<file path="src/rtl/vga_timing_gen_pkg.sv">
// ============================================================================
// vga_timing_pkg : standard VGA mode constants and raster total helpers
// Rev 1.0
// ============================================================================
`default_nettype none

package vga_timing_pkg;

   // 800x600 @ 72 Hz, 50 MHz pixel clock
   localparam int M800_H_ACTIVE = 800;
   localparam int M800_H_FP     = 56;
   localparam int M800_H_SYNC   = 120;
   localparam int M800_H_BP     = 64;
   localparam int M800_V_ACTIVE = 600;
   localparam int M800_V_FP     = 37;
   localparam int M800_V_SYNC   = 6;
   localparam int M800_V_BP     = 23;

   // 640x480 @ 60 Hz, 25.175 MHz pixel clock
   localparam int M640_H_ACTIVE = 640;
   localparam int M640_H_FP     = 16;
   localparam int M640_H_SYNC   = 96;
   localparam int M640_H_BP     = 48;
   localparam int M640_V_ACTIVE = 480;
   localparam int M640_V_FP     = 10;
   localparam int M640_V_SYNC   = 2;
   localparam int M640_V_BP     = 33;

   // 1024x768 @ 60 Hz, 65 MHz pixel clock
   localparam int M1024_H_ACTIVE = 1024;
   localparam int M1024_H_FP     = 24;
   localparam int M1024_H_SYNC   = 136;
   localparam int M1024_H_BP     = 160;
   localparam int M1024_V_ACTIVE = 768;
   localparam int M1024_V_FP     = 3;
   localparam int M1024_V_SYNC   = 6;
   localparam int M1024_V_BP     = 29;

   function automatic int axis_total(input int sync, input int bp,
                                     input int active, input int fp);
      return sync + bp + active + fp;
   endfunction

   function automatic int h_total(input int h_sync, input int h_bp,
                                  input int h_active, input int h_fp);
      return axis_total(h_sync, h_bp, h_active, h_fp);
   endfunction

   function automatic int v_total(input int v_sync, input int v_bp,
                                  input int v_active, input int v_fp);
      return axis_total(v_sync, v_bp, v_active, v_fp);
   endfunction

endpackage

`default_nettype wire

</file>
<file path="src/rtl/vga_timing_gen_if.sv">
// ============================================================================
// vga_timing_gen_if : pixel enable in, raster timing bundle out
// Rev 1.0
// ============================================================================
`default_nettype none

interface vga_timing_gen_if #(
   parameter int CW = 11
);
   logic          ce;
   logic          VGA_HS;
   logic          VGA_VS;
   logic          valid;
   logic          vblank;
   logic [CW-1:0] X;
   logic [CW-1:0] Y;
   logic          line_start;
   logic          frame_start;

   modport master (
      input  ce,
      output VGA_HS, VGA_VS, valid, vblank, X, Y, line_start, frame_start
   );

   modport slave (
      output ce,
      input  VGA_HS, VGA_VS, valid, vblank, X, Y, line_start, frame_start
   );
endinterface

`default_nettype wire

</file>
<file path="src/rtl/vga_axis_counter.sv">
// ============================================================================
// vga_axis_counter : one raster axis (sync, back porch, active, front porch)
// Rev 1.0
// ============================================================================
`default_nettype none

module vga_axis_counter
   import vga_timing_pkg::*;
#(
   parameter int SYNC   = 120,
   parameter int BP     = 64,
   parameter int ACTIVE = 800,
   parameter int FP     = 56,
   parameter int CW     = 11
) (
   input  wire logic          clk,
   input  wire logic          rst_n,
   input  wire logic          inc,
   output logic [CW-1:0]      cnt,
   output logic               wrap,
   output logic               in_sync,
   output logic               in_active
);

   localparam int            TOTAL     = axis_total(SYNC, BP, ACTIVE, FP);
   localparam logic [CW-1:0] LAST      = CW'(TOTAL - 1);
   localparam logic [CW-1:0] SYNC_END  = CW'(SYNC);
   localparam logic [CW-1:0] ACT_START = CW'(SYNC + BP);
   localparam logic [CW-1:0] ACT_END   = CW'(SYNC + BP + ACTIVE);
   localparam logic [CW-1:0] ONE       = CW'(1);

   logic [CW-1:0] cnt_d;
   logic [CW-1:0] cnt_q;

   always_comb begin
      cnt_d = cnt_q;
      if (inc) begin
         cnt_d = (cnt_q == LAST) ? '0 : cnt_q + ONE;
      end
   end

   always_ff @(posedge clk or negedge rst_n) begin
      if (!rst_n) begin
         cnt_q <= '0;
      end else begin
         cnt_q <= cnt_d;
      end
   end

   // wrap flags the last count so the next axis can step in the same cycle
   assign cnt       = cnt_q;
   assign wrap      = (cnt_q == LAST);
   assign in_sync   = (cnt_q < SYNC_END);
   assign in_active = (cnt_q >= ACT_START) && (cnt_q < ACT_END);

endmodule

`default_nettype wire

</file>
<file path="src/rtl/vga_timing_gen.sv">
// ============================================================================
// vga_timing_gen : parametrised VGA raster timing with registered outputs
// Rev 1.0
// ============================================================================
`default_nettype none

module vga_timing_gen
   import vga_timing_pkg::*;
#(
   parameter int   CW       = 11,
   parameter int   H_ACTIVE = M800_H_ACTIVE,
   parameter int   H_FP     = M800_H_FP,
   parameter int   H_SYNC   = M800_H_SYNC,
   parameter int   H_BP     = M800_H_BP,
   parameter int   V_ACTIVE = M800_V_ACTIVE,
   parameter int   V_FP     = M800_V_FP,
   parameter int   V_SYNC   = M800_V_SYNC,
   parameter int   V_BP     = M800_V_BP,
   parameter logic HS_POL   = 1'b1,
   parameter logic VS_POL   = 1'b1
) (
   input  wire logic        VGA_CLK,
   input  wire logic        RST_N,
   vga_timing_gen_if.master vga
);

   localparam logic [CW-1:0] H_START = CW'(H_SYNC + H_BP);
   localparam logic [CW-1:0] V_START = CW'(V_SYNC + V_BP);

   logic [CW-1:0] h_cnt;
   logic [CW-1:0] v_cnt;
   logic          h_wrap;
   logic          v_wrap;
   logic          h_sync;
   logic          v_sync;
   logic          h_act;
   logic          v_act;
   logic          v_inc;

   assign v_inc = vga.ce && h_wrap;

   vga_axis_counter #(
      .SYNC   (H_SYNC),
      .BP     (H_BP),
      .ACTIVE (H_ACTIVE),
      .FP     (H_FP),
      .CW     (CW)
   ) u_h_axis (
      .clk       (VGA_CLK),
      .rst_n     (RST_N),
      .inc       (vga.ce),
      .cnt       (h_cnt),
      .wrap      (h_wrap),
      .in_sync   (h_sync),
      .in_active (h_act)
   );

   vga_axis_counter #(
      .SYNC   (V_SYNC),
      .BP     (V_BP),
      .ACTIVE (V_ACTIVE),
      .FP     (V_FP),
      .CW     (CW)
   ) u_v_axis (
      .clk       (VGA_CLK),
      .rst_n     (RST_N),
      .inc       (v_inc),
      .cnt       (v_cnt),
      .wrap      (v_wrap),
      .in_sync   (v_sync),
      .in_active (v_act)
   );

   logic          hs_d, hs_q;
   logic          vs_d, vs_q;
   logic          valid_d, valid_q;
   logic          vblank_d, vblank_q;
   logic [CW-1:0] x_d, x_q;
   logic [CW-1:0] y_d, y_q;
   logic          line_start_d, line_start_q;
   logic          frame_start_d, frame_start_q;
   logic          act;

   assign act = h_act && v_act;

   // Levels hold while ce is low; strobes drop so a pulse spans one ce only.
   always_comb begin
      hs_d          = hs_q;
      vs_d          = vs_q;
      valid_d       = valid_q;
      vblank_d      = vblank_q;
      x_d           = x_q;
      y_d           = y_q;
      line_start_d  = 1'b0;
      frame_start_d = 1'b0;
      if (vga.ce) begin
         hs_d          = h_sync ? HS_POL : ~HS_POL;
         vs_d          = v_sync ? VS_POL : ~VS_POL;
         valid_d       = act;
         vblank_d      = !v_act;
         x_d           = act ? (h_cnt - H_START) : '0;
         y_d           = act ? (v_cnt - V_START) : '0;
         line_start_d  = (h_cnt == '0);
         frame_start_d = (h_cnt == '0) && (v_cnt == '0);
      end
   end

   always_ff @(posedge VGA_CLK or negedge RST_N) begin
      if (!RST_N) begin
         hs_q          <= ~HS_POL;
         vs_q          <= ~VS_POL;
         valid_q       <= 1'b0;
         vblank_q      <= 1'b1;
         x_q           <= '0;
         y_q           <= '0;
         line_start_q  <= 1'b0;
         frame_start_q <= 1'b0;
      end else begin
         hs_q          <= hs_d;
         vs_q          <= vs_d;
         valid_q       <= valid_d;
         vblank_q      <= vblank_d;
         x_q           <= x_d;
         y_q           <= y_d;
         line_start_q  <= line_start_d;
         frame_start_q <= frame_start_d;
      end
   end

   assign vga.VGA_HS      = hs_q;
   assign vga.VGA_VS      = vs_q;
   assign vga.valid       = valid_q;
   assign vga.vblank      = vblank_q;
   assign vga.X           = x_q;
   assign vga.Y           = y_q;
   assign vga.line_start  = line_start_q;
   assign vga.frame_start = frame_start_q;

   // v_wrap only matters inside the vertical counter itself
   logic unused_ok;
   assign unused_ok = v_wrap;

endmodule

`default_nettype wire
</file>
<file path="src/flat_wrapper.sv">
// flat-port wrapper written by rule: the top's interface ports become plain ports
module vga_timing_gen_flat import vga_timing_pkg::*;
#(
   parameter int   CW       = 11,
   parameter int   H_ACTIVE = M800_H_ACTIVE,
   parameter int   H_FP     = M800_H_FP,
   parameter int   H_SYNC   = M800_H_SYNC,
   parameter int   H_BP     = M800_H_BP,
   parameter int   V_ACTIVE = M800_V_ACTIVE,
   parameter int   V_FP     = M800_V_FP,
   parameter int   V_SYNC   = M800_V_SYNC,
   parameter int   V_BP     = M800_V_BP,
   parameter logic HS_POL   = 1'b1,
   parameter logic VS_POL   = 1'b1
)
  (VGA_CLK, RST_N, vga_ce, vga_VGA_HS, vga_VGA_VS, vga_valid, vga_vblank, vga_X, vga_Y, vga_line_start, vga_frame_start);
  vga_timing_gen_if #(.CW(CW)) vga_i ();
  input  wire logic VGA_CLK;
  input  wire logic RST_N;
  input wire logic [$bits(vga_i.ce)-1:0] vga_ce;
  output wire logic [$bits(vga_i.VGA_HS)-1:0] vga_VGA_HS;
  output wire logic [$bits(vga_i.VGA_VS)-1:0] vga_VGA_VS;
  output wire logic [$bits(vga_i.valid)-1:0] vga_valid;
  output wire logic [$bits(vga_i.vblank)-1:0] vga_vblank;
  output wire logic [$bits(vga_i.X)-1:0] vga_X;
  output wire logic [$bits(vga_i.Y)-1:0] vga_Y;
  output wire logic [$bits(vga_i.line_start)-1:0] vga_line_start;
  output wire logic [$bits(vga_i.frame_start)-1:0] vga_frame_start;
  assign vga_i.ce = vga_ce;
  assign vga_VGA_HS = vga_i.VGA_HS;
  assign vga_VGA_VS = vga_i.VGA_VS;
  assign vga_valid = vga_i.valid;
  assign vga_vblank = vga_i.vblank;
  assign vga_X = vga_i.X;
  assign vga_Y = vga_i.Y;
  assign vga_line_start = vga_i.line_start;
  assign vga_frame_start = vga_i.frame_start;
  vga_timing_gen #(.CW(CW), .H_ACTIVE(H_ACTIVE), .H_FP(H_FP), .H_SYNC(H_SYNC), .H_BP(H_BP), .V_ACTIVE(V_ACTIVE), .V_FP(V_FP), .V_SYNC(V_SYNC), .V_BP(V_BP), .HS_POL(HS_POL), .VS_POL(VS_POL)) u_core (.VGA_CLK(VGA_CLK), .RST_N(RST_N), .vga(vga_i));
endmodule
</file>
<file path="config.mk">
export PLATFORM = asap7
export DESIGN_NAME = vga_timing_gen_flat
export DESIGN_NICKNAME = d
export VERILOG_FILES = /design/src/rtl/vga_timing_gen_pkg.sv /design/src/rtl/vga_timing_gen_if.sv /design/src/rtl/vga_axis_counter.sv /design/src/rtl/vga_timing_gen.sv /design/src/flat_wrapper.sv
export SDC_FILE = /design/constraint.sdc
export NUM_CORES = 1
export LEC_CHECK = 0
export BUFFER_PORTS_ARGS = -buffer_cell BUFx4_ASAP7_75t_R
export CORE_MARGIN = 1.5
export CORE_UTILIZATION = 40
export CORNER = WC
export CTS_CLUSTER_SIZE = 28
export DETAILED_ROUTE_END_ITERATION = 6
export MAX_ROUTING_LAYER = M5
export PLACE_DENSITY = 0.58
export SYNTH_ARGS = -nofsm -noshare
export SYNTH_HDL_FRONTEND = slang
export SYNTH_SLANG_ARGS = --single-unit
export TNS_END_PERCENT = 30
</file>
<file path="constraint.sdc">
# times in ps, capacitances in fF
create_clock -name VGA_CLK -period 995 [get_ports VGA_CLK]
set_clock_uncertainty 20 [all_clocks]
set_input_delay 99.5 -clock VGA_CLK [delete_from_list [all_inputs] [get_ports VGA_CLK]]
set_output_delay 99.5 -clock VGA_CLK [all_outputs]
set_load 5 [all_outputs]
</file>
<file path="asap7_excerpts/config.mk">
# Excerpt of asap7/config.mk
# A value set with ?= is a default, which the design's own settings replace.
export DONT_USE_CELLS          = *x1p*_ASAP7* *xp*_ASAP7*
export DONT_USE_CELLS          += SDF* ICG*
export PLACE_DENSITY ?= 0.60
export MIN_ROUTING_LAYER       ?= M2
export MIN_CLK_ROUTING_LAYER   ?= M4
export MAX_ROUTING_LAYER       ?= M7
</file>
<file path="asap7_excerpts/tech.lef">
# Excerpt of asap7/lef/asap7_tech_1x_201209.lef
LAYER M1
  TYPE ROUTING ;
  DIRECTION VERTICAL ;
  PITCH 0.036 ;
  WIDTH 0.018 ;
END M1
LAYER M2
  TYPE ROUTING ;
  DIRECTION HORIZONTAL ;
  WIDTH 0.018 ;
  PITCH 0.045 0.036 ;
END M2
LAYER M3
  TYPE ROUTING ;
  DIRECTION VERTICAL ;
  PITCH 0.036 ;
  WIDTH 0.018 ;
END M3
LAYER M4
  TYPE ROUTING ;
  DIRECTION HORIZONTAL ;
  PITCH 0.048 ;
  WIDTH 0.024 ;
END M4
LAYER M5
  TYPE ROUTING ;
  DIRECTION VERTICAL ;
  PITCH 0.048 ;
  WIDTH 0.024 ;
END M5
LAYER M6
  TYPE ROUTING ;
  DIRECTION HORIZONTAL ;
  PITCH 0.064 ;
  WIDTH 0.032 ;
END M6
LAYER M7
  TYPE ROUTING ;
  DIRECTION VERTICAL ;
  PITCH 0.064 ;
  WIDTH 0.032 ;
  TYPE ROUTING ;
  DIRECTION VERTICAL ;
END M7
# Excerpt of asap7/lef/asap7sc7p5t_28_R_1x_220121a.lef
SITE asap7sc7p5t
  CLASS CORE ;
  SIZE 0.054 BY 0.270 ;
END asap7sc7p5t
</file>
<file path="asap7_excerpts/setRC.tcl">
# Excerpt of asap7/setRC.tcl
# kohm/um and fF/um, for estimates until the routed wires are extracted.
set_layer_rc -layer M2 -resistance 4.62311E-02 -capacitance 1.84542E-01
set_layer_rc -layer M3 -resistance 3.63251E-02 -capacitance 1.53955E-01
set_layer_rc -layer M4 -resistance 2.03083E-02 -capacitance 1.89434E-01
set_layer_rc -layer M5 -resistance 1.93005E-02 -capacitance 1.71593E-01
set_layer_rc -layer M6 -resistance 1.18619E-02 -capacitance 1.76146E-01
set_layer_rc -layer M7 -resistance 1.25311E-02 -capacitance 1.47030E-01
set_wire_rc -signal -resistance 3.23151E-02 -capacitance 1.73323E-01
set_wire_rc -clock -resistance 5.13971E-02 -capacitance 1.44549E-01
</file>
<file path="asap7_excerpts/cells.lib">
/* Parts of the Liberty data used for synthesis and timing (excerpt, values as in the source).
   Cells: for some kinds of gate, the type with the most instances after synthesis of run 1. It also
   covers part of the worst setup path after synthesis of run 1. Delay tables are given for some
   arcs of that path. Units and nominal conditions, the same in each file, are given once.
   Everything else is left out. */
/* asap7/lib/NLDM/asap7sc7p5t_INVBUF_RVT_SS_nldm_220122.lib.gz */
library (asap7sc7p5t_INVBUF_RVT_SS_nldm_211120) {
  delay_model : table_lookup;
  capacitive_load_unit (1,ff);
  leakage_power_unit : "1pW";
  time_unit : "1ps";
  voltage_unit : "1V";
  nom_temperature : 100;
  nom_voltage : 0.63;
  operating_conditions (PVT_0P63V_100C) {
    process : 1;
    temperature : 100;
    voltage : 0.63;
  }
  lu_table_template (delay_template_7x7_x1) {
    variable_1 : input_net_transition;
    variable_2 : total_output_net_capacitance;
  }
  cell (BUFx2_ASAP7_75t_R) {
    area : 0.0729;
    leakage_power () {
      value : 1885.9;
    }
    pin (Y) {
      direction : output;
      function : "A";
      max_capacitance : 92.16;
    }
    pin (A) {
      direction : input;
      capacitance : 0.5065;
      rise_capacitance : 0.5065;
      fall_capacitance : 0.506375;
    }
  }
  cell (BUFx6f_ASAP7_75t_R) {
    area : 0.1458;
    pin (Y) {
      direction : output;
      function : "A";
      max_capacitance : 184.32;
      timing () {
        related_pin : "A";
        timing_sense : positive_unate;
        timing_type : combinational;
        cell_rise (delay_template_7x7_x1) {
          index_1 ("5, 10, 20, 40, 80, 160, 320");
          index_2 ("2.88, 5.76, 11.52, 23.04, 46.08, 92.16, 184.32");
          values ( \
            "20.5335, 24.3213, 31.0418, 43.7513, 68.6791, 118.332, 217.476", \
            "22.4354, 26.2877, 32.9521, 45.683, 70.6435, 120.283, 219.439", \
            "26.0903, 29.8465, 36.5101, 49.2132, 74.2049, 123.891, 223.056", \
            "32.6793, 36.4116, 43.1712, 55.8653, 80.8319, 130.511, 229.672", \
            "41.9632, 45.89, 52.7456, 65.4894, 90.5078, 140.126, 239.295", \
            "55.0518, 59.2984, 66.3618, 79.146, 104.113, 153.693, 252.871", \
            "72.2747, 77.3622, 84.9622, 97.9026, 122.668, 172.183, 271.924" \
          );
        }
      }
    }
    pin (A) {
      direction : input;
      capacitance : 1.11924;
      rise_capacitance : 1.11924;
      fall_capacitance : 1.11802;
    }
  }
  cell (INVx1_ASAP7_75t_R) {
    area : 0.04374;
    leakage_power () {
      value : 707.158;
    }
    pin (Y) {
      direction : output;
      function : "!A";
      max_capacitance : 46.08;
    }
    pin (A) {
      direction : input;
      capacitance : 0.578766;
      rise_capacitance : 0.578766;
      fall_capacitance : 0.578112;
    }
  }
  cell (INVx2_ASAP7_75t_R) {
    area : 0.05832;
    pin (Y) {
      direction : output;
      function : "!A";
      max_capacitance : 92.16;
      timing () {
        related_pin : "A";
        timing_sense : negative_unate;
        timing_type : combinational;
        cell_fall (delay_template_7x7_x1) {
          index_1 ("5, 10, 20, 40, 80, 160, 320");
          index_2 ("1.44, 2.88, 5.76, 11.52, 23.04, 46.08, 92.16");
          values ( \
            "7.64839, 11.1772, 18.1694, 32.1173, 59.9632, 115.725, 227.122", \
            "9.46342, 13.0007, 20.0403, 33.9318, 61.8148, 117.44, 228.859", \
            "12.669, 16.7959, 23.8112, 37.7325, 65.6073, 121.241, 232.515", \
            "17.0873, 22.8326, 31.5101, 45.5291, 73.4547, 129.268, 240.304", \
            "23.0666, 31.2309, 43.3065, 60.842, 88.9141, 143.928, 254.577", \
            "31.041, 42.288, 59.2652, 84.1483, 119.386, 175.811, 286.956", \
            "41.5641, 57.5085, 81.2322, 115.708, 165.692, 236.708, 349.171" \
          );
        }
      }
    }
    pin (A) {
      direction : input;
      capacitance : 1.10936;
      rise_capacitance : 1.10936;
      fall_capacitance : 1.10765;
    }
  }
}
/* asap7/lib/NLDM/asap7sc7p5t_SEQ_RVT_SS_nldm_220123.lib */
library (asap7sc7p5t_SEQ_RVT_SS_nldm_220123) {
  cell (DFFASRHQNx1_ASAP7_75t_R) {
    area : 0.37908;
    leakage_power () {
      value : 4004.39;
    }
    pin (QN) {
      direction : output;
      function : "IQN";
      max_capacitance : 46.08;
    }
    pin (CLK) {
      direction : input;
      capacitance : 0.433982;
      rise_capacitance : 0.433982;
      fall_capacitance : 0.433396;
    }
    pin (D) {
      direction : input;
      capacitance : 0.527811;
      rise_capacitance : 0.527811;
      fall_capacitance : 0.521693;
    }
    pin (RESETN) {
      direction : input;
      capacitance : 0.704025;
      rise_capacitance : 0.704025;
      fall_capacitance : 0.701066;
    }
    pin (SETN) {
      direction : input;
      capacitance : 1.02641;
      rise_capacitance : 1.02641;
      fall_capacitance : 1.0259;
    }
    ff (IQN,IQNN) {
      clear : "!SETN";
      clocked_on : "CLK";
      next_state : "!D";
      preset : "!RESETN";
    }
  }
}
</file>
# == Use of the excerpt's cells after synthesis of run 1 ==
# synth_cell_usage
lib_cell,count,area_um2
DFFASRHQNx1,48,18.196
INVx1,33,1.443
BUFx2,19,1.385
BUFx6f,5,0.729
INVx2,1,0.058
types not in the excerpt (32),152,17.204
total,258,39.016

# == Slew, load and delay along the worst setup path after synthesis of run 1 ==
# No wires, ideal clock.
# synth_launch
path_kind,in2reg
port_arrival_ps,99.5
# synth_arcs
lib_cell,arc,edges,in_slew_ps,fanout,load_fF,arc_delay_ps,out_arrival_ps
BUFx6f,A->Y,rise->rise,0.0,8,6.88,23.7,123.2
INVx2,A->Y,rise->fall,22.5,7,3.29,18.6,141.7
OR5x1,D->Y,fall->fall,20.7,5,2.91,91.2,233.0
OR3x1,B->Y,fall->fall,49.5,6,3.81,71.4,304.4
OR5x1,E->Y,fall->fall,48.9,1,0.89,79.7,384.1
XOR2x2,B->Y,fall->rise,28.1,1,0.53,52.2,436.3
# synth_capture
t_arrival_ps,436.3
t_required_ps,940.6
slack_ps,504.4

==> summary.md, run 1 <==
The total area of multi-input combinational cells was 15.6 sq um; the post-route minimum period was 550 ps. The share of the yosys chip area belonging to registers came out at 0.466. For flop-to-flop paths, the worst setup slack is 445 ps. The synthesized design contains 48 register bits. The async set-reset flop share out of synthesis is 1.00, and the placement row count is 36.

The worst setup path is captured at a flop. The final critical-path share of the clock period came out at 0.552. The level count of the clock H-tree came out at 2. The number of antenna diodes in the final layout is 0.

In the final timing run, aggregate negative setup slack is 0 ps. Dividing the detail-routed via count by the number of cells gives 6.46. Setup violations remaining at the end of the flow were counted as 0. The post-layout instance count excluding filler cells was 374; the width of the chip was 12.9 um.

Max-cap violations in this run came to 0. After the first detailed-routing iteration, the DRC count stood at 54. The tools report the cts-stage hold buffer count as 0.

The tools report the tightest slew margin relative to the limit as 0.369. Summed over all cells, the static leakage comes to 405 nW. The transition time of the tightest slew-check pin was 202 ps; the overall die height was 12.9 um.

TritonCTS built the clock tree. The most frequently used flop master after synthesis is DFFASRHQNx1. The tree built by TritonCTS fans out to 48 sinks. The run finished with clean final reports.

The tools report the endpoint of the most critical register-to-register path as u_core.vga.Y[7]. Summed over all nets, the half-perimeter wirelength after detailed placement is 484 um. The post-synthesis cell count came out at 258. Number of max-slew violations in the final report: 0. The worst-case IR drop observed on VDD is 0.00145 V. Relative to the synthesized area, the layout overhead comes to 10.6%. After detailed routing, the number of remaining DRC violations is 0.

The total CTS buffers is 5. The startpoint type of the worst setup path was a flop. The initial standard-cell utilization of the core is 0.408, and the synthesized cell area is 39.0 sq um.

The count of buffers from port buffering is 28. In the layout the commonest cells are DFFASRHQNx1, TIEHIx1, INVx1, BUFx4, AO32x1. For this design the ratio of total power to cell area is 3300 nW/um^2. The first global-routing pass estimated 1090 um of wire.

Setup repair after global routing left no endpoint under its margin. The share of layout cells above drive strength 1 works out to 0.301. The cell at the root of the clock tree is BUFx2. The tools report the core area as 95.5 sq um. For the count of antenna-violating nets left after detailed routing, the log shows 0. The type of the tightest min-delay check was input pin to asynchronous set/reset pin.

The number of hold violations in the final report is 0. At the worst endpoint, the required time is 1034 ps. Registers take 18.2 sq um.

Leftover overflow at the end of global routing: 0. In this run the critical register-to-register path is launched from u_core.u_v_axis.cnt[0]. Derived from the worst setup path, the maximum achievable clock frequency is 1820 MHz.

The first detailed-routing pass took 4 iterations. The final wirelength was 670 um. The critical path start-end classification was flop to flop. The detail-routed net length per standard cell came out at 1.79 um. The die covers 166 sq um. The number of setup buffers added after CTS is 0.

The netlist uses 37 different library cells. The post-synthesis average cell area is 0.151 sq um, and the overall power is 143 uW. After clock tree synthesis, the repair step resized 0 gates. The maximum number of pins on one net before global-route repair was 49; the number of top-level pins was 31.

The clock input transition at the sequential cells of the worst setup and hold paths works out to 67 ps. The clock passes through at most 2 buffers. The via count is 2416. Data arrives at the worst endpoint at 589 ps. In this run the worst path has a maximum fanout of 19.

The run gives 305 as the net total in the final layout. Post-placement cell count: 367. The fill cell total of the finished layout is 518, and the number of global-route vias before repair is 2171. The worst-case reg-to-reg path depth was 5. The overall fraction of global-route tracks in use came out at 0.0656. The logs give 0.573 for the last weighted congestion value of the routability-driven placer and 1 for the synthesis warning total.

The run gives 85 ps as the clock latency of the later-clocked register in the worst-skew pair.
## metal layers
| metal | vias to the layer above | part of all wire | routed length [um] | global-route usage |
|---|---|---|---|---|
| M7 | - | 0 | 0 | - |
| M6 | 0 | 0 | 0 | - |
| M5 | 0 | 0.028 | 19 | 0.0156 |
| M4 | 20 | 0.063 | 42 | 0.0154 |
| M3 | 130 | 0.47 | 314 | 0.0942 |
| M2 | 1376 | 0.44 | 294 | 0.122 |
| M1 | 890 | - | - | - |
## synth_stat cells (3+ instances only)
cell type	instances	area, sq um
AND3x1	8	0.700
INVx1	33	1.44
XOR2x2	12	1.92
BUFx3	12	1.05
OR3x1	11	0.962
OR4x2	3	0.350
OAI21x1	8	0.933
OAI22x1	4	0.583
AO21x1	3	0.262
OR4x1	6	0.612
AND2x2	9	0.787
NAND2x1	6	0.525
OA211x2	4	0.467
BUFx2	19	1.39
XNOR2x2	12	1.92
AO32x1	18	2.10
AOI21x1	4	0.467
OR2x2	6	0.525
OA21x2	4	0.408
DFFASRHQNx1	48	18.2
AND4x1	4	0.408
BUFx6f	5	0.729
## worst max-delay path: stages, from the launching register on
cell and delay [ps]:
DFFASRHQNx1 151, AO21x2 69, OR3x1 79, AOI21x1 110, OA211x2 69, AO21x2 26
## through the flow
stage / hold slack [ps] / instance area [sq um] / setup slack (ps) / util
floorplan: 36.7 / 41.1 / 504 / -
global placement: 63.5 / 42.4 / 430 / 0.444
detailed placement: 63.9 / 42.4 / 427 / 0.444
CTS: 15.6 / 43.2 / 445 / 0.452
global route: 10.0 / 43.2 / 426 / 0.452
finish: 17.0 / 43.2 / 445 / 0.452
## registers in the layout (all words and copies together), names as in the netlist
signal / flops
u_core.u_h_axis.cnt: 11
u_core.vga.VGA_HS: 1
u_core.vga.vblank: 1
u_core.vga.Y: 10
u_core.vga.frame_start: 1
u_core.u_v_axis.cnt: 11
u_core.vga.valid: 1
u_core.vga.line_start: 1
u_core.vga.VGA_VS: 1
u_core.vga.X: 10
## power by group
part,leakage [nW],internal [mW],switching [mW],total (mW)
registers,105,0.0489,0.0145,0.0636
clock network,11.3,0.00933,0.0135,0.0228
logic,289,0.0294,0.0264,0.0562
total,405,0.0877,0.0544,0.143
## how the worst max path moves through the flow
stage | start | end | slack [ps] | depth (start not counted)
finish | u_core.u_v_axis.cnt[0] | u_core.vga.Y[7] | 445 | 5
floorplan | vga_ce | u_core.u_v_axis.cnt[10] | 504 | 6
global route | u_core.u_v_axis.cnt[0] | u_core.vga.Y[7] | 426 | 5
CTS | u_core.u_v_axis.cnt[0] | u_core.vga.Y[7] | 445 | 5
global placement | vga_ce | u_core.u_v_axis.cnt[10] | 430 | 6
detailed placement | vga_ce | u_core.u_v_axis.cnt[10] | 427 | 6
## final cells by class
type | count | area share
Clock buffer | 7 | 0.0166
Timing Repair Buffer | 28 | 0.0662
Inverter | 34 | 0.0348
Sequential cell | 48 | 0.422
Tap cell | 72 | 0.0486
Multi-Input combinational cell | 135 | 0.361
Tie cell | 50 | 0.0507
## cell families after synthesis
group / after synthesis / synth area share
compound gates: 50 / 0.152
buf+inv: 73 / 0.132
other cells: 2 / 0.00224
simple gates: 61 / 0.149
flops: 48 / 0.466
xor+xnor: 24 / 0.0987
(Power assumes the default switching activity.)
==> inputs of run 2 (changes only) <==
- ABC_AREA: default -> 1
- PLACE_DENSITY: 0.58 -> 0.6
- clock period: 995 -> 440 ps (I/O delays scaled with it)
==> summary.md, run 2 <==
The run finished with clean final reports. The final critical-path share of the clock period is 0.962. The count of buffer and inverter cells on the critical path came out at 1. The tree is rooted in a BUFx2. Level count of the clock H-tree: 2. The run gives 762 um as the final wirelength. The first-pass GRT wire length is 1250 um. The run gives 106 sq um as the core area. In this run the cell area of the synthesized design comes to 43.3 sq um.

For the number of max-slew violations in the final report, the log shows 0. The number of top-level pins was 31; the die area was 180 sq um. The run gives 0.407 as the initial standard-cell utilization of the core. In the layout the commonest cells are BUFx2, DFFASRHQNx1, TIEHIx1, INVx1, NAND2x1. VDD sags by at most 0.00316 V. The tools report the share of the yosys chip area belonging to registers as 0.420. Synthesis produced 305 cells. Fraction of synthesized cell area taken by the top area cell type: 0.420.

Counting the fill cells in the layout gives 575. The async set-reset flop share out of synthesis was 1.00; the count of unresolved DRC violations after routing was 0. The tools report the achievable clock frequency as 2360 MHz. The ratio of total power to cell area was 4400 nW/um^2. Setup repair after global routing left no endpoint under its margin. The worst setup path is launched from a flop. The number of buffers on the longest clock path is 2.

The run gives 323 um as the M2 wire length. TritonCTS built the clock tree. Summed over all nets, wire length on M3 after detailed routing comes to 363 um.

The placed instances occupy a cell area of 50.8 sq um. The synthesized design spends more area on one cell type than any other, namely DFFASRHQNx1. Start point of the critical path: u_core.u_h_axis.cnt[4]. The leftover overflow at the end of global routing was 0; the fraction of power consumed by combinational cells was 0.401. After synthesis the netlist holds a flip-flop and latch count of 48. At the worst endpoint, the required time is 482 ps. The tools report the amount of wire on M4 after detailed routing as 53 um. The type of the tightest min-delay check was input pin to asynchronous set/reset pin.

The relative contribution of the clock network to total power came out at 0.206. For this run, the post-layout net count is 427. The logs give 0.677 for the tightest slew margin relative to the limit and 0 ps for the aggregate negative setup slack.

The critical path ends at u_core.u_v_axis.cnt[3]. Share of layout cells above drive strength 1: 0.329. In this run the power spent charging and discharging nets is 93.2 uW. Clock-pin slew was measured on the worst setup and hold paths at 74 ps. The post-route minimum period is 423 ps. The width of the chip is 13.4 um, and the count of antenna-violating nets left after detailed routing is 0. Endpoint of the most critical register-to-register path: u_core.u_v_axis.cnt[3].

The worst-case reg-to-reg path depth works out to 8. STA puts the critical path data arrival time at 466 ps. Among cell families on the critical path, the largest total delay comes from simple AND/OR/NAND/NOR gates. Switching part of the total: 0.397. In this design, the stage delay of the slowest critical-path cell is 129 ps. At the end of routability-driven placement, the weighted congestion stood at 0.581.

For the number of different library cells in the post-synthesis netlist, the log shows 32. The number of hold violations in the final report was 0. During placement, the flow inserted port buffers numbering 28.

The total number of clock tree sinks was 48. The total half-perimeter wirelength after legalization and detailed placement came out at 581 um. The critical path goes through NAND2x1, NOR2x1, NAND2x1, NOR2x2, INVx4, NOR2x2, XOR2x2, NOR2x2.

The overall fraction of global-route tracks in use is 0.0705, and the cell depth of the worst setup path is 8. The design internal power is 141 uW, and the overall die height is 13.4 um. The tool flagged a number of max-cap violations equal to 0. Along the worst path, the maximum fanout reaches 7. In this run the core area contains 38 standard-cell rows. In the synthesized netlist, the cells that appear most often are DFFASRHQNx1, INVx1, NAND2x1. Critical path start-end classification: flop to flop. The post-placement cell count is 468, and the transition time of the tightest slew-check pin is 103 ps. Yosys instantiated no cell more often than DFFASRHQNx1. The run gives 17 ps as the reg2reg setup slack. The critical path endpoint category is a flop.

The starting DRC count in detailed routing is 47. The synthesis warning total was 1; the number of inserted diodes was 0. The most used flip-flop cell after synthesis is DFFASRHQNx1. By area the synthesized netlist is led by DFFASRHQNx1, NAND2x1, OAI21x1. After routing the design area is 53.4 sq um.

Relative to the synthesized area, the layout overhead comes to 23.4%. Dominant cell type by count on the critical path: NOR2x2. The startpoint identified for the worst register-to-register timing path is u_core.u_h_axis.cnt[4]. The routed layout has 2764 vias. The detailed-router iteration count before antenna repair is 2, and the detail-routed net length per standard cell is 1.52 um. Most common library cell in the layout ignoring fill and taps: BUFx2. The logs give 0.393 for the share of total power in sequential cells and 634 nW for the static power due to leakage. The total of endpoints with negative setup slack in the final report is 0, and the total CTS buffers is 5. Worst-path cell with the longest stage delay: DFFASRHQNx1.

For the worst-skew pair, the clock arrives at the later sink with an insertion delay of 90 ps. Averaged over all synthesized cells, the footprint is 0.142 sq um. Fraction of the core area covered by cells at the end of the flow: 0.502. The number of global-route vias before repair came out at 2550.

Entering global routing, the biggest net connects 48 pins. After detailed routing, the number of vias per cell comes to 5.52. The count of cells in the finished layout, fillers not included, comes to 501.
-- run 2: cell types whose count changed after synthesis, moves of 5 or more --
cell     change
NAND2x1     +37
NOR2x1      +24
OAI21x1     +21
AO32x1      -17
INVx1       +11
BUFx2        -9
BUFx3        -9
XNOR2x2      -9
OR3x1        -8
AOI21x1      +6
XOR2x2       +6
AND2x2       +5
NAND3x1      +5
OR4x1        -5
-- run 2: cell type report --
| class | instances | area (sq um) | share of cell area |
|---|---|---|---|
| multi-input cells | 191 | 21.0 | 0.393 |
| flip-flops and latches | 48 | 18.2 | 0.341 |
| repair buffers | 82 | 7.01 | 0.131 |
| well taps | 76 | 2.22 | 0.0415 |
| tie cells | 50 | 2.19 | 0.0409 |
| inverters | 46 | 2.16 | 0.0404 |
| clock buffers | 5 | 0.365 | 0.00682 |
| clock inverters | 3 | 0.277 | 0.00519 |
-- run 2: how the worst min path moves through the flow --
stage,slack [ps],endpoint,depth (start not counted),from
2_1_floorplan,-19,u_core.vga.vblank,0,RST_N
3_3_place_gp,64,u_core.vga.valid,1,u_core.vga.valid
3_5_place_dp,64,u_core.vga.valid,1,u_core.vga.valid
4_1_cts,1,u_core.vga.X[2],5,vga_ce
5_1_grt,10,u_core.vga.vblank,6,RST_N
6_report,19,u_core.vga.vblank,6,RST_N
-- run 2: cell families after synthesis --
family | after synthesis | synth area share
and+or+nand+nor | 119 | 0.271
buffers and inverters | 64 | 0.0923
AOI/OAI and AO/OA | 51 | 0.136
DFF | 48 | 0.420
xor gates and xnor gates | 21 | 0.0778
other | 2 | 0.00202
-- run 2: repair_timing --
item | in CTS | in global routing
hold buffers | 7 | 1
endpoints found under the hold margin | 61 | 5
setup buffers | 2 | 15
setup endpoints to repair | 4 | 21
pin swaps | 0 | 5
-- run 2: tightest hold or removal path: cells and delay by family --
kind,cells,cell delay [ps]
buf+inv,6,144
-- run 2: stage by stage --
step | setup WS [ps] | total power [mW] | hold WS [ps]
final | 16.6 | 0.235 | 19.3
after global routing | 1.80 | 0.246 | 9.84
after CTS | 4.16 | 0.229 | 1.48
after detailed placement | 11.0 | 0.180 | 63.9
after global placement | 13.5 | 0.179 | 64.1
after floorplan | 19.1 | 0.164 | -18.8
-- run 2: power groups by stage --
stage	clock network (mW)	logic (mW)	registers, mW
4_1_cts	0.0502	0.0851	0.0940
3_3_place_gp	0	0.0833	0.0962
5_1_grt	0.0535	0.0997	0.0932
2_1_floorplan	0	0.0642	0.0995
3_5_place_dp	0	0.0835	0.0964
6_report	0.0483	0.0942	0.0924
-- run 2: layer usage --
metal  GRT usage  share of wire
M2         0.133           0.42
M5        0.0163          0.026
M7             -              0
M6             -              0
M4        0.0146          0.070
M3         0.101           0.48
==> inputs of run 3 (changes only) <==
- CORE_ASPECT_RATIO: default -> 1.25
- CTS_BUF_LIST: default -> BUFx4_ASAP7_75t_R
- MAX_ROUTING_LAYER: M5 -> default
==> summary.md, run 3 (synthesis gave the netlist of run 2 again) <==
31 I/O pins were placed. The static power due to leakage is 615 nW. In this run the number of H-tree levels came out at 2. The maximum number of pins on one net before global-route repair came out at 48. The tools report the final-layout worst hold slack as 12.3 ps. After clock tree synthesis, the clock-pin slew on the worst setup and hold paths is 40 ps. Starting DRC count in detailed routing: 40.

STA classifies the critical path endpoint as a flop. The layout-stage area growth over the synthesis result was 21.7%. VDD sags by at most 0.00259 V. STA classifies the critical path startpoint as a flop.

Detailed placement ended at an HPWL of 587 um. After global routing the overflow that remains totals 0. The required arrival time at the worst endpoint was 474 ps.

The first TritonRoute pass finished after 3 iterations. The initialized floorplan defines 42 standard-cell rows. Buffers inserted during clock tree synthesis total 5.

The count of nets left with antenna violations once routing finished came out at 0. For the final routed database, the setup TNS stands at 0 ps. The clock latency of the later-clocked register in the worst-skew pair was 84 ps; the post-route minimum period was 421 ps. After layout, the design draws a total of 234 uW. At the pin with the least slew margin, the transition time is 151 ps.

The share of layout cells above drive strength 1 is 0.305. At the end of routability-driven placement, the weighted congestion stood at 0.513. The fraction of the core area covered by cells at the end of the flow is 0.500.

The run gives 0 as the number of hold violations in the final report. For the initial standard-cell utilization of the core, the log shows 0.411. The final critical-path share of the clock period was 0.957; the number of buffers on the longest clock path was 2.

For the number of inserted diodes, the log shows 0. Across the run, the number of max-cap violations was 0. The ratio of total power to cell area was 4450 nW/um^2. The cell at the root of the clock tree was BUFx4. The total of endpoints with negative setup slack in the final report was 0; the critical path data arrival time was 455 ps. Of all nets on the critical path, the largest fanout is 9.

The tools report the via count as 2713. The per-cell via count in the routed design was 5.49; the final wirelength was 754 um. After detailed routing, the average wire length per cell comes to 1.53 um. The number of global-route vias before repair is 2541. First-pass GRT wire length: 1240 um. Setup repair after global routing left no endpoint under its margin. The type of the tightest min-delay check was input pin to flop. The die is 12.3 um wide. Overall die height: 14.6 um. In this run the standard cell core region covers 105 sq um. For the overall fraction of global-route tracks in use, the log shows 0.0535.

The tools report the worst slack at placement as 13.2 ps. Critical path start-end classification: flop to flop. After the last flow step, the layout net total stands at 412. The die covers 180 sq um.

The tightest slew margin relative to the limit is 0.527. TritonCTS built the clock tree. The clock net in this run drives a total of 48 sinks. The run gives 0 as the number of max-slew violations in the final report. Once routing completed, OpenROAD measured the worst setup slack at 18.9 ps.

In the layout the commonest cells are DFFASRHQNx1, TIEHIx1, INVx1, NAND2x1, BUFx2. The count of buffers from port buffering works out to 28. For this run, the top clock speed supported by timing is 2370 MHz. The flow ran to the end, and the final reports show no timing, DRC or antenna violations. For the count of unresolved DRC violations after routing, the log shows 0.
==> run 3: final timing paths <==
| path | start | to | slack [ps] | cells past startpoint |
|---|---|---|---|---|
| worst max-delay path | u_core.u_v_axis.cnt[4] | u_core.vga.X[3] | 19 | 6 |
| worst min-delay path | vga_ce | u_core.vga.vblank | 12 | 4 |
| worst max register to register | u_core.u_v_axis.cnt[4] | u_core.vga.X[3] | 19 | 6 |
| worst min register to register | u_core.vga.VGA_VS | u_core.vga.VGA_VS | 63 | 1 |
| max in group asynchronous | RST_N | u_core.vga.X[9] | 316 | 5 |
| min in group asynchronous | RST_N | u_core.vga.vblank | 21 | 5 |
==> run 3: final cells by class <==
cell class                 count  area (sq um)
clock buffer                   7         0.714
inverter                      46          2.16
clock inverter                 1        0.0583
tie                           50          2.19
multi-input combinational    191          21.0
tap                           84          2.45
timing repair buffer          67          5.92
sequential                    48          18.2
fill                         578          52.6
==> run 3: timing repair <==
action	CTS	global route
hold endpoints to repair	51	0
setup endpoints to repair	0	2
hold buffers	6	0
setup buffers	0	7
==> run 3: stage by stage <==
| stage | std cells | area, sq um |
|---|---|---|
| detailed placement | 473 | 50.9 |
| global placement | 473 | 50.9 |
| global route | 494 | 52.7 |
| finish | 494 | 52.7 |
| floorplan | 353 | 45.4 |
| CTS | 487 | 52.2 |
==> run 3: power by group <==
group	internal, mW	switching, mW	leakage [nW]
registers	0.0832	0.00974	105
logic	0.0411	0.0453	499
clock network	0.0229	0.0316	12.3
total	0.147	0.0866	615
==> run 3: metal layers <==
metal,up-vias,wire length [um],GRT usage,share of wire
M7,-,0,0,0
M1,1091,-,-,-
M4,21,44,0.0157,0.058
M6,0,0,0,0
M2,1512,315,0.124,0.42
M3,89,376,0.106,0.50
M5,0,17,0.0152,0.023
==> run 3: critical path, cell delays in order (launching register included) <==
cell and delay [ps]:
DFFASRHQNx1 124, NOR2x1 56, NAND2x1 39, NAND2x1 39
NAND3x1 41, BUFx6f 47, OAI21x1 21
